## src/rtl/y_line_fetch.sv

```systemverilog
// Y line fetch: reads one or two lines from the single-port Y SRAM for each
// decoded address pair and holds them for the compute stage until accepted.
//
// state | meaning
// IDLE  | ready for a new address pair
// RD1   | issue the read of addr1
// RD2   | issue the read of addr2 (double mode only)
// CAP   | capture returning SRAM data into the holding buffer
// HOLD  | present both lines until out_ready
module y_line_fetch #(
  parameter int ADDR_W = 11,
  parameter int DATA_W = 256,
  parameter int CNT_W  = 16
) (
  input  logic              clock,
  input  logic              reset,
  input  logic              req_valid,
  output logic              req_ready,
  input  logic [ADDR_W-1:0] req_addr1,
  input  logic [ADDR_W-1:0] req_addr2,
  input  logic              req_single,
  output logic              sram_en,
  output logic [ADDR_W-1:0] sram_addr,
  input  logic [DATA_W-1:0] sram_rdata,
  output logic              out_valid,
  input  logic              out_ready,
  output logic [DATA_W-1:0] out_data1,
  output logic [DATA_W-1:0] out_data2,
  output logic [CNT_W-1:0]  rd_count
);

  localparam logic [2:0] IDLE = 3'd0;
  localparam logic [2:0] RD1  = 3'd1;
  localparam logic [2:0] RD2  = 3'd2;
  localparam logic [2:0] CAP  = 3'd3;
  localparam logic [2:0] HOLD = 3'd4;

  localparam logic [1:0] M_DOUBLE = 2'd0;
  localparam logic [1:0] M_SINGLE = 2'd1;
  localparam logic [1:0] M_DUP    = 2'd2;

  logic [2:0]        state;
  logic [1:0]        mode;
  logic [ADDR_W-1:0] addr1_q;
  logic [ADDR_W-1:0] addr2_q;
  logic              en_line;
  logic              rvalid;
  logic              rline;
  logic              last_line;

  assign req_ready = reset && (state == IDLE);

  // The read that returns last is line 2 in double mode, line 1 otherwise.
  assign last_line = (mode != M_DOUBLE) || rline;

  always_ff @(posedge clock) begin
    if (!reset) begin
      state     <= IDLE;
      mode      <= M_DOUBLE;
      addr1_q   <= '0;
      addr2_q   <= '0;
      sram_en   <= 1'b0;
      sram_addr <= '0;
      en_line   <= 1'b0;
      rvalid    <= 1'b0;
      rline     <= 1'b0;
      out_valid <= 1'b0;
      out_data1 <= '0;
      out_data2 <= '0;
      rd_count  <= '0;
    end else begin
      sram_en <= 1'b0;
      // rvalid/rline mark the cycle in which sram_rdata carries a read result.
      rvalid  <= sram_en;
      rline   <= en_line;

      case (state)
        IDLE: begin
          if (req_valid) begin
            addr1_q <= req_addr1;
            addr2_q <= req_addr2;
            if (req_single)
              mode <= M_SINGLE;
            else if (req_addr1 == req_addr2)
              mode <= M_DUP;
            else
              mode <= M_DOUBLE;
            state <= RD1;
          end
        end

        RD1: begin
          sram_en   <= 1'b1;
          sram_addr <= addr1_q;
          en_line   <= 1'b0;
          if (rd_count != '1)
            rd_count <= rd_count + CNT_W'(1);
          state <= (mode == M_DOUBLE) ? RD2 : CAP;
        end

        RD2: begin
          sram_en   <= 1'b1;
          sram_addr <= addr2_q;
          en_line   <= 1'b1;
          if (rd_count != '1)
            rd_count <= rd_count + CNT_W'(1);
          state <= CAP;
        end

        CAP: begin
          if (rvalid) begin
            if (!rline) begin
              out_data1 <= sram_rdata;
              if (mode == M_SINGLE)
                out_data2 <= '0;
              else if (mode == M_DUP)
                out_data2 <= sram_rdata;
            end else begin
              out_data2 <= sram_rdata;
            end
            if (last_line) begin
              out_valid <= 1'b1;
              state     <= HOLD;
            end
          end
        end

        HOLD: begin
          if (out_ready) begin
            out_valid <= 1'b0;
            state     <= IDLE;
          end
        end

        default: state <= IDLE;
      endcase
    end
  end

endmodule
```

## config.mk

```make
export PLATFORM = ihp-sg13g2
export DESIGN_NAME = y_line_fetch
export DESIGN_NICKNAME = d
export VERILOG_FILES = /design/src/rtl/y_line_fetch.sv
export SDC_FILE = /design/constraint.sdc
export NUM_CORES = 1
export LEC_CHECK = 0
export BUFFER_PORTS_ARGS = -buffer_cell sg13g2_buf_1
export CAP_MARGIN = 15
export CORE_ASPECT_RATIO = 1.4
export CORE_MARGIN = 25
export CORE_UTILIZATION = 50
export CTS_BUF_LIST = sg13g2_buf_16
export CTS_CLUSTER_DIAMETER = 30
export DETAILED_ROUTE_END_ITERATION = 12
export PLACE_DENSITY = 0.78
export RECOVER_POWER = 100
export REMOVE_ABC_BUFFERS = 1
export SLEW_MARGIN = 30
export SYNTH_ARGS = -nofsm -noshare
export SYNTH_HDL_FRONTEND = slang
export SYNTH_SLANG_ARGS = --single-unit
```

## constraint.sdc

```tcl
create_clock -name clock -period 1.6 [get_ports clock]
set_input_delay 0.24 -clock clock [delete_from_list [all_inputs] [get_ports clock]]
set_output_delay 0.24 -clock clock [all_outputs]
set_load 0.005 [all_outputs]
```

After elaboration in Yosys (flattened, before gate mapping)
Cells that the tools add are included. Widths: inputs -> output; s select.

Register bits: 571. Output and inout port bits: 542.

Add/subtract/negate cells: 1. Equality and inequality tests: 12. Mux-type cells: 18. Bitwise operators: 1. Reductions and logical operators: 15.

Operators with widths (number): $mux 256 (3); $pmux 11 s2 (1); $add 16x1->16 const B (1); $ne 16x16->1 const B (1); $pmux 3 s5 (1); $mux 3 (4); $eq 11x11->1 (1); $ne 2x2->1 const B (4); $reduce_and 4->1 (2); $eq 3x2->1 const B (2); $reduce_and 3->1 (2); $reduce_bool 2->1 (3); $mux 1 (5); $mux 2 (2); $pmux 1 s2 (2); $reduce_and 2->1 (2); $eq 3x1->1 const B (1); $eq 3x3->1 const B (1); $logic_not 3->1 (1); $reduce_bool 3->1 (1); $eq 2x1->1 const B (1); $eq 2x2->1 const B (1); $logic_not 2->1 (1); $reduce_or 2->1 (1); other kinds (3) (3).

Longest topological paths before layout
Gate-level depths: netlist (run 1).

Word-level depth: 5. Mapped depth: 9. Depth with buffers taken out: 4.

Worst setup path before layout (run 1)
Ideal clock, no wire load.

Path type: register -> register. From: register state[0]. To: register rd_count[10]. Library setup time: 122 ps. Arrival time: 1012 ps. Path slack: 466 ps. Cell stages (with the launch flop): 8. Buffers on the path: 3. Cell sequence: dfrbpq_1 buf_8 xnor2_1 buf_2 or3_1 buf_8 nor4_2 mux2_1.

Longest elaborated chain between the ends: 3. Elaborated cells between the ends (all ways): 4. Classes of those cells: eq/ne: 2; reduce/logical: 2.

RTL lines: start, declared (line 42) `logic [2:0] state;`; start signal, assigned (line 98) `state <= (mode == M_DOUBLE) ? RD2 : CAP;`; $eq 3x2->1 / $eq 3x1->1 (equally long branches) (line 77) `case (state)`; $reduce_or 2->1 (no source line) (*); $reduce_and 2->1 (no source line) (*); end signal, assigned (line 97) `rd_count <= rd_count + CNT_W'(1);`; end signal, assigned (line 106) `rd_count <= rd_count + CNT_W'(1);`; end, declared (line 29) `output logic [CNT_W-1:0] rd_count`.

Every way passes the cells marked *; elsewhere a longest branch is shown, timed or not. A chain may end at the register's enable or synchronous reset.

Worst setup path in the final report (run 1)
From: register state[1]. To: register out_data2[122].

Longest elaborated chain between the ends: 2.

RTL lines: $eq 3x2->1 (line 77); $reduce_and 3->1 (no source line); end signal, assigned (line 117) `out_data2 <= sram_rdata;`; end signal, assigned (line 119) `out_data2 <= sram_rdata;`; end, declared (line 28) `output logic [DATA_W-1:0] out_data2,`.

Every way passes these cells.

==> results of run 1 <==
[metal layers]
| metal | vias to the layer above | wire (microns) |
|---|---|---|
| Metal2 | 13500 | 75900 |
| Metal4 | 46 | 13200 |
| Metal1 | 13100 | - |
| Metal3 | 1719 | 68400 |
| Metal5 | - | 318 |
[what timing repair did]
item,4_1_cts,5_1_grt
endpoints found under the hold margin,183,10
setup buffers,0,1
gates resized for setup,0,7
endpoints found under the setup margin,0,124
hold buffers,135,9
[registers in the layout (all words and copies together), names as in the netlist]
| signal | count |
|---|---|
| addr1_q | 11 |
| rline | 1 |
| sram_en | 1 |
| rvalid | 1 |
| mode | 2 |
| out_valid | 1 |
| out_data2 | 256 |
| rd_count | 16 |
| en_line | 1 |
| addr2_q | 11 |
| sram_addr | 11 |
| out_data1 | 256 |
| state | 3 |
[kinds of logic (layout without fill, tap and decap cells)]
group                     after synthesis  in the layout  synth area share (%)
other                                   1            571                0.0146
AOI/OAI and AO/OA                     803            803                  14.7
DFF                                   571            571                  56.3
muxes                                  29             29                  1.06
buffers and inverters                 306           1738                  10.6
and+or+nand+nor                       919            919                  17.0
xor gates and xnor gates               13             13                 0.380
[stage by stage]
stage	total power (W)	instances	hold WS (ns)	util (%)	setup slack (ns)
6_report	0.0455	4644	0.0534	71.4	0.104
5_1_grt	0.0463	4644	0.000241	71.4	-0.00592
4_1_cts	0.0451	4634	0.0000148	71.2	0.0754
3_5_place_dp	0.0214	4233	0.268	59.8	0.0941
3_3_place_gp	0.0214	4230	0.265	59.8	0.181
2_1_floorplan	0.0206	2918	0.255	-	-6.01
[cell usage in the layout, fill, tap and decap left out, types with 2 or more instances in the layout]
master,count
dlygate4sd3_1,144
nand3_1,30
buf_16,185
inv_1,34
o21ai_1,276
nor3_1,5
nand4_1,262
xor2_1,8
and2_1,32
inv_2,28
buf_4,20
tiehi,571
nand2_1,263
and3_1,11
dfrbpq_1,570
nor3_2,7
nor2b_1,2
nor4_1,2
buf_1,1198
nor2_1,21
a21oi_1,522
a22oi_1,2
nor2_2,5
mux2_1,29
buf_8,28
inv_4,31
or2_1,2
a221oi_1,3
nand2b_1,272
nor4_2,3
buf_2,70
xnor2_1,5
[worst max-delay path by stage]
stage                     slack [ns]  startpoint  depth (start not counted)             end
after global routing          -0.006    state[1]                          9  out_data1[185]
after detailed placement        0.09    state[0]                          7  out_data2[130]
after floorplan                -6.01    state[0]                          4    out_data1[0]
final                           0.10    state[1]                          8  out_data2[122]
after CTS                       0.08    state[0]                          9   out_data1[66]
after global placement          0.18    state[0]                          7  out_data2[224]
[power by group through the flow]
stage	logic [W]	registers (W)	clock network, W
5_1_grt	0.00221	0.0196	0.0245
2_1_floorplan	0.000860	0.0198	0
6_report	0.00205	0.0196	0.0238
3_5_place_dp	0.00168	0.0198	0
4_1_cts	0.00192	0.0196	0.0236
3_3_place_gp	0.00166	0.0198	0
[area by class of cell]
type	instances	area (sq um)
fillers	4056	28200
flip-flops and latches	571	28000
multi-input cells	1764	16500
repair buffers	1460	12600
clock buffers	185	8390
tie cells	571	4140
clock inverters	81	659
inverters	12	67.1
[critical path: cells and delay by family (launching register included)]
kind | cells | cell delay (ns)
compound gates | 1 | 0.15
buf+inv | 4 | 0.55
simple gates | 3 | 0.39
flops | 1 | 0.25
==> metrics.md, run 1 <==
| Metric | Value |
|---|---|
| Reg2reg start | state[1] |
| Gp weighted congestion | 0.656 |
| Status | finished, violations left |
| Post-detailed-route count of antenna-violating nets | 0 |
| TritonCTS buffer count | 175 |
| Initial Util | 50.5% |
| Combinational power share | 4.5% |
| Register area share after synthesis | 56.3% |
| Largest net degree at the start of global routing | 17 |
| Synthesized instance count | 2642 |
| Sw power | 0.00806 W |
| Max stage delay on crit path | 0.25 ns |
| Leak | 2360 nW |
| Fmax | 0.669 GHz |
| Die X | 316 microns |
| First DRT Iteration DRCs | 2878 |
| WHS Endpoint | out_data1[97] |
| Ant. Diodes | 0 |
| Metal3 usage | 22.4% |
| CP max stage cell | dfrbpq_1 |
| Top-count cell post-synth | dfrbpq_1 |
| Cell repeated most along the worst path | buf_2 |
| Tightest Pin Transition | 0.386 ns |
| Pint | 0.0374 W |
| Failing checks | max-fanout violations |
| Critical path data required time | 1.84 ns |
| WL/cell | 34.0 microns |
| Pins over their fanout limit | 1 |
| Power per Cell Area | 647 nW/um^2 |
| Startpoint class of the critical path | register |
| Rel. slew slack | 84.6% |
| Share of the synthesized area in the top cell type | 56.3% |
| Antenna violations before repair | 1 |
| Post-Place Cell Area | 58900 sq um |
| Final net count | 4838 |
| Clk sinks | 571 |
| Vias/cell | 6.11 |
| Setup violators final | 0 |
| First-pass GRT wire length | 223000 microns |
| Htree depth | 5 |
| Reg power frac | 43.2% |
| Reg2reg path depth | 8 |
| Congestion Overflow GR | 0 |
| Top cells by area, synth | dfrbpq_1 56%, a21oi_1 9.5%, nand4_1 5.7%, buf_8 5.6%, o21ai_1 5.0% |
| Fin crit period | 1.50 ns |
| Fin. Hold Viols | 0 |
| Die ar. | 134000 sq um |
| Setup CP Type | reg2reg |
| # DRC | 0 |
| Hold_sp | sram_rdata[97] |
| P&R area growth vs syn | 41.5% |
| Reg2reg end | out_data2[122] |
| Longest Clk Path Bufs | 4 |
| GR Layer Usage Metal4 | 1.66% |
| # IOs | 825 |
| Core ar. | 98500 sq um |
| VDD IR-drop max | 15.0 mV |
| Slew Viols, Final | 0 |
| Cells along the critical path | nand3_1 > buf_4 > nor2_2 > buf_8 > buf_2 > buf_2 > nand4_1 > a21oi_1 |
| Total GRT Usage | 14.7% |
| Number of global-route vias before repair | 27000 |
| TritonRoute pass-1 iters | 5 |
| Clock share of power | 52.3% |
| TAP cells | 0 |
| Final WL | 158000 microns |
| GRT Max-Usage Layer | Metal2 |
| Top FF cell, synth | dfrbpq_1 |
| DR vias | 28400 |
| CTS clk-pin slew, worst paths | 0.02 ns |
| Worst Hold Path Cells | 3 |
| Distinct cells, synth | 32 |
| Clock Latency Late Sink | 0.39 ns |
| Clk_skew | 0.0120 ns |
| Synth warn | 1 |
| Port Buf Inserts | 824 |
| Hpwl dp | 113000 microns |
| Post-synth top area cell | dfrbpq_1 |
| Reg-to-reg setup timing slack | 0.10 ns |
| Arr. time, crit path | 1.74 ns |
| #FFs+latches synth | 571 |
| TritonCTS clock tree | done |
| Switch share | 17.7% |
| Crit share post-route | 93.5% |
| Post-Syn Area | 49700 sq um |
| Mean post-synth cell area | 18.8 sq um |
| Share of layout cells above drive strength 1 | 8.16% |
| Clk root buf | buf_16 |
| Max-capacitance violation count | 0 |
| Setup crit end kind | register |
| CP max FO | 8 |
| Die Span Y | 423 microns |
| Cell row count | 98 |
| Setup TNS | 0 ns |
| Finished layout cell area | 70300 sq um |
| Top cells by count, synth | 571 x dfrbpq_1, 522 x a21oi_1, 276 x o21ai_1 |
| Min-delay worst type | in2reg |
| Metal2 GRT Util | 36.3% |
(Power assumes the default switching activity.)
==> run 2, diff against run 1 <==
Settings changed: CAP_MARGIN 15 to 20, CORE_UTILIZATION 50 to 53, PLACE_DENSITY 0.78 to 0.82.
==> run 2 against run 1 <==
The flow finishes with violations (max-fanout violations, negative setup slack). First-iteration DRC count increased by 25%. Final cell count fell by 0.93%. Sequential power is essentially flat. Cell area shrank 1.4%. Combinational power hardly changed. Register-to-register slack got worse by 0.11 ns. Critical path depth stayed put.
==> metrics.md, run 2 (synthesis results as in run 1) <==
| Metric | Value |
|---|---|
| Port Buf Inserts | 824 |
| Vias/cell | 6.55 |
| Status | finished, violations left |
| Clock Latency Late Sink | 0.40 ns |
| Crit path buffers/inverters | 4 |
| Largest net degree at the start of global routing | 17 |
| TAP cells | 0 |
| Inst Count DP | 4226 |
| # DRC | 0 |
| Share of layout cells above drive strength 1 | 6.37% |
| P&R area growth vs syn | 39.5% |
| # fillers | 3398 |
| Reg2reg start | state[0] |
| Final WL | 174000 microns |
| Hpwl dp | 112000 microns |
| Cell repeated most along the worst path | buf_1 |
| Delay-heaviest family, CP | buffers and inverters |
| Non-filler cells, final | 4601 |
| Cells along the critical path | nand3_1 > buf_4 > nor2_2 > buf_2 > buf_1 > buf_1 > nand4_1 > a21oi_1 |
| DR vias | 30200 |
| Htree depth | 5 |
| Slew Viols, Final | 0 |
| Setup crit end kind | register |
| Core ar. | 92700 sq um |
| Setup CP Type | reg2reg |
| CP max FO | 8 |
| Pins over their fanout limit | 1 |
| Rel. slew slack | 81.5% |
| Fin. Hold Viols | 0 |
| VDD IR-drop max | 20.3 mV |
| Congestion Overflow GR | 0 |
| TritonCTS buffer count | 166 |
| Number of global-route vias before repair | 27300 |
| Startpoint class of the critical path | register |
| Clk_skew | 0.0198 ns |
| Total GRT Usage | 15.6% |
| Crit share post-route | 100% |
| Reg2reg path depth | 8 |
| Reg-to-reg setup timing slack | -0.004 ns |
| First-pass GRT wire length | 225000 microns |
| Longest Clk Path Bufs | 4 |
| Fmax | 0.624 GHz |
| Min-delay worst type | in2reg |
| WHS Endpoint | out_data1[118] |
| Commonest non-fill, non-tap cell in the layout | buf_1 |
| CP max stage cell | nand4_1 |
| Die X | 309 microns |
| Fin crit period | 1.60 ns |
| Gp weighted congestion | 0.644 |
| Worst Hold Path Cells | 3 |
| Failing checks | max-fanout violations, negative setup slack |
| DP Worst Slack | 0.158 ns |
| Post-Place Cell Area | 58700 sq um |
| Max-capacitance violation count | 0 |
| Largest regs | out_data1 x256, out_data2 x256, rd_count x16 |
| TritonRoute pass-1 iters | 6 |
| Top sig layer | Metal5 |
| Final Power | 0.0452 W |
| WL/cell | 37.8 microns |
| Final net count | 4801 |
| Tightest Pin Transition | 0.465 ns |
| Initial Util | 53.6% |
| Die Span Y | 412 microns |
| First DRT Iteration DRCs | 3607 |
| Cell row count | 95 |
| Max stage delay on crit path | 0.24 ns |
| Setup ws final | -0.00350 ns |
| Most frequent cells in the layout | 1252 x buf_1, 571 x dfrbpq_1, 571 x tiehi |
| Reg2reg end | out_data2[41] |
| Power per Cell Area | 652 nW/um^2 |
| Metal3 routed WL | 72100 microns |
| Die ar. | 127000 sq um |
| TritonCTS clock tree | done |
| CTS clk-pin slew, worst paths | 0.02 ns |
| Critical path data required time | 1.85 ns |
| Clk sinks | 571 |
| Metal2 WL | 77700 microns |
| Setup violators final | 1 |
| Leak | 2100 nW |
| Finished layout cell area | 69300 sq um |
| Metal4 routed WL | 22700 microns |
| Util after Layout | 74.8% |
| Clk root buf | buf_16 |
| Antenna violations before repair | 1 |
| Arr. time, crit path | 1.85 ns |
| Hold_sp | sram_rdata[118] |
| Post-detailed-route count of antenna-violating nets | 0 |
| # IOs | 825 |
==> run 2: cell types whose count changed in the layout (fill, tap and decap cells not counted), moves of 8 or more <==
cell and change:
buf_1 +54, buf_2 -42, inv_4 -14, buf_4 -8, dlygate4sd3_1 -21, buf_8 -12
==> run 2: worst max path at each step <==
stage / from / endpoint / slack [ns] / cells past startpoint
global placement: state[1] / out_data2[109] / 0.20 / 7
finish: state[0] / out_data2[41] / -0.004 / 8
detailed placement: state[1] / out_data2[0] / 0.16 / 7
CTS: state[1] / out_data2[15] / 0.05 / 7
global route: state[0] / out_data1[126] / -0.15 / 10
floorplan: state[0] / out_data1[0] / -6.01 / 4
==> run 2: what timing repair did <==
action                     CTS  global route
setup buffers                0             1
setup endpoints to repair    0             2
hold endpoints to repair    69            97
gates resized for setup      0             1
hold buffers                64            59
==> run 2: worst register-to-register path, stage delays in order, from the launching register on <==
cell and delay, ns:
dfrbpq_1 0.17, nand3_1 0.09, buf_4 0.10, nor2_2 0.06
buf_2 0.19, buf_1 0.23, buf_1 0.23, nand4_1 0.24
a21oi_1 0.16
==> run 2: layout make-up <==
cell class | count | area [sq um] | area share (%)
Timing Repair Buffer | 1432 | 11900 | 17.2
Sequential cell | 571 | 28000 | 40.3
Clock buffer | 183 | 8300 | 12.0
Tie cell | 571 | 4140 | 5.98
Antenna cell | 1 | 5.44 | 0.00785
Inverter | 12 | 65.3 | 0.0942
Multi-Input combinational cell | 1764 | 16400 | 23.6
Clock inverter | 67 | 512 | 0.738
==> run 2: power by group <==
part           total [W]  internal (W)  switching [W]
clock             0.0236        0.0168        0.00673
sequential        0.0196        0.0196      0.0000653
combinational    0.00205      0.000705        0.00134
==> run 2: stage by stage <==
step                 TNS, ns  hold slack (ns)
floorplan           -2764.19            0.255
global placement           0            0.267
detailed placement         0            0.274
CTS                        0        0.0000133
global route          -0.499          0.00939
finish              -0.00350           0.0470
==> run 2: metal layers <==
layer	vias up	track usage, %
Metal1	13100	-
Metal2	14200	37.4
Metal3	2762	24.0
Metal4	180	2.14
Metal5	-	0.182
==> run 3, diff against run 2 <==
--- a/config.mk
+++ b/config.mk
@@ -9,10 +9,9 @@
 export CAP_MARGIN = 20
 export CORE_ASPECT_RATIO = 1.4
-export CORE_MARGIN = 25
 export CORE_UTILIZATION = 53
 export CTS_BUF_LIST = sg13g2_buf_16
 export CTS_CLUSTER_DIAMETER = 30
 export DETAILED_ROUTE_END_ITERATION = 12
-export PLACE_DENSITY = 0.82
+export PLACE_DENSITY_LB_ADDON = 0.05
 export RECOVER_POWER = 100
 export REMOVE_ABC_BUFFERS = 1
==> constraint.sdc (replaced) <==
create_clock -name clock -period 1.6 [get_ports clock]
set_input_delay 0.08 -clock clock [delete_from_list [all_inputs] [get_ports clock]]
set_output_delay 0.08 -clock clock [all_outputs]
set_load 0.005 [all_outputs]
==> run 3 against run 2 <==
The run ends with max-fanout violations unresolved. Critical path depth up 2. Combinational power is 8% higher. Routed wire length shrank 18%. Die area shrank 8.3%. Worst setup slack better by 0.12 ns. Sequential power barely moved. Flip-flop and latch count unchanged. Critical path type unchanged. Largest power group unchanged. Highest routed layer unchanged.
==> metrics.md, run 3 (synthesis results as in run 1) <==
| Metric | Value |
|---|---|
| Status | finished, violations left |
| Failing checks | max-fanout violations |
| Rel. slew slack | 86.8% |
| CTS clk-pin slew, worst paths | 0.02 ns |
| WHS Endpoint | out_data1[173] |
| Die Span Y | 397 microns |
| Largest net degree at the start of global routing | 17 |
| Die ar. | 117000 sq um |
| Hold_sp | sram_rdata[173] |
| Reg-to-reg setup timing slack | 0.12 ns |
| Gp weighted congestion | 0.611 |
| Antenna violations before repair | 0 |
| Share of layout cells above drive strength 1 | 7.53% |
| Setup CP Type | reg2reg |
| Most frequent cells in the layout | 1207 x buf_1, 571 x tiehi, 570 x dfrbpq_1 |
| Sw power | 0.00772 W |
| Number of global-route vias before repair | 26800 |
| Cells along the critical path | nand3_1 > buf_1 > nor3_2 > buf_8 > buf_8 > buf_4 > buf_1 > buf_2 > nand2_1 > a21oi_1 |
| Hpwl dp | 110000 microns |
| Setup ws final | 0.118 ns |
| Fmax | 0.675 GHz |
| Ant. Diodes | 0 |
| Longest Clk Path Bufs | 4 |
| Tightest Pin Transition | 0.332 ns |
| TritonRoute pass-1 iters | 5 |
| Stages on the worst setup path | 10 |
| First DRT Iteration DRCs | 1764 |
| Clk_skew | 0.0168 ns |
| Reg2reg start | state[1] |
| # IOs | 825 |
| Largest regs | out_data1 x256, out_data2 x256, rd_count x16 |
| Die X | 294 microns |
| Reg2reg end | out_data1[164] |
| Critical path data required time | 1.85 ns |
| TritonCTS clock tree | done |
| Clock Latency Late Sink | 0.39 ns |
| Cell row count | 95 |
| Final WL | 142000 microns |
| Worst Hold Path Cells | 4 |
| Crit path buffers/inverters | 6 |
| Power per Cell Area | 624 nW/um^2 |
| DP Worst Slack | -0.129 ns |
| Congestion Overflow GR | 0 |
| Reg power frac | 43.4% |
| Combinational power share | 4.9% |
| Clk root buf | buf_16 |
| # fillers | 3612 |
| First-pass GRT wire length | 207000 microns |
| Switch share | 17.1% |
| Max stage delay on crit path | 0.22 ns |
| TritonCTS buffer count | 180 |
| Setup violators final | 0 |
| P&R area growth vs syn | 45.7% |
| CP max stage cell | dfrbpq_2 |
| Clk sinks | 571 |
| VDD IR-drop max | 28.7 mV |
| # DRC | 0 |
| RSZ-0062 raised after global routing | true |
| Setup TNS | 0 ns |
| Min-delay worst type | in2reg |
| Startpoint class of the critical path | register |
| Reg2reg path depth | 10 |
| Crit share post-route | 92.6% |
| Total GRT Usage | 15.3% |
| Setup crit end kind | register |
| Clock share of power | 51.6% |
| DR vias | 27200 |
| Fin crit period | 1.48 ns |
| Slew Viols, Final | 0 |
| Post-detailed-route count of antenna-violating nets | 0 |
| Max-capacitance violation count | 0 |
| Pins over their fanout limit | 1 |
| Port Buf Inserts | 824 |
| CP max FO | 8 |
| Leak | 1890 nW |
| TAP cells | 0 |
| Vias/cell | 5.69 |
| Arr. time, crit path | 1.73 ns |
| Commonest non-fill, non-tap cell in the layout | buf_1 |
| Final net count | 4979 |
| Delay-heaviest family, CP | buffers and inverters |
| Initial Util | 53.6% |
| Core ar. | 92700 sq um |
| Fin. Hold Viols | 0 |
| Htree depth | 5 |
| Pint | 0.0375 W |
| WL/cell | 29.8 microns |
==> run 3: per-layer routing <==
metal | track usage (%) | vias up | routed length, microns
Metal5 | 0 | - | 154
Metal4 | 0.688 | 22 | 6560
Metal3 | 25.1 | 988 | 66100
Metal2 | 36.2 | 12800 | 69400
Metal1 | - | 13400 | -
==> run 3: worst min-delay path: stages <==
cell	delay [ns]
dlygate4sd3_1	0.36
buf_1	0.09
nand2_1	0.04
a21oi_1	0.05
==> run 3: per-stage QoR <==
step	cells	hold slack, ns	utilization, %	area (sq um)	total power [W]
2_1_floorplan	2918	0.167	-	48600	0.0206
3_3_place_gp	4224	0.261	63.4	58800	0.0214
3_5_place_dp	4229	0.266	63.4	58800	0.0215
4_1_cts	4778	0.172	78.1	72400	0.0451
5_1_grt	4779	0.181	78.1	72400	0.0461
6_report	4779	0.256	78.1	72400	0.0452
==> run 3: cell type report <==
cell class | count | area [sq um] | share of cell area [%]
Sequential cell | 571 | 28000 | 38.6
Timing Repair Buffer | 1596 | 14800 | 20.4
Inverter | 12 | 67.1 | 0.0927
Clock buffer | 184 | 8350 | 11.5
Tie cell | 571 | 4140 | 5.72
Multi-Input combinational cell | 1764 | 16500 | 22.7
Clock inverter | 81 | 617 | 0.852
==> run 3: power groups by stage <==
stage	Sequential, W	Clock (W)	Combinational, W
global placement	0.0198	0	0.00166
finish	0.0196	0.0233	0.00222
detailed placement	0.0198	0	0.00170
CTS	0.0196	0.0233	0.00214
floorplan	0.0198	0	0.000860
global route	0.0196	0.0240	0.00239
==> run 3: worst max path at each step <==
| stage | endpoint | startpoint | slack [ns] |
|---|---|---|---|
| 3_5_place_dp | out_data1[139] | state[1] | -0.13 |
| 6_report | out_data1[164] | state[1] | 0.12 |
| 5_1_grt | out_data1[164] | state[1] | -0.01 |
| 2_1_floorplan | out_data1[0] | state[0] | -6.01 |
| 4_1_cts | out_data2[125] | state[1] | 0.04 |
| 3_3_place_gp | out_data1[1] | state[1] | 0.15 |
==> run 3: what timing repair did <==
| item | in CTS | in global routing |
|---|---|---|
| pin swaps | 1 | 2 |
| hold buffers | 283 | 0 |
| endpoints found under the hold margin | 541 | 0 |
| setup buffers | 1 | 1 |
| setup endpoints to repair | 25 | 114 |
| gates cloned | 0 | 0 |
| resized for setup | 1 | 8 |
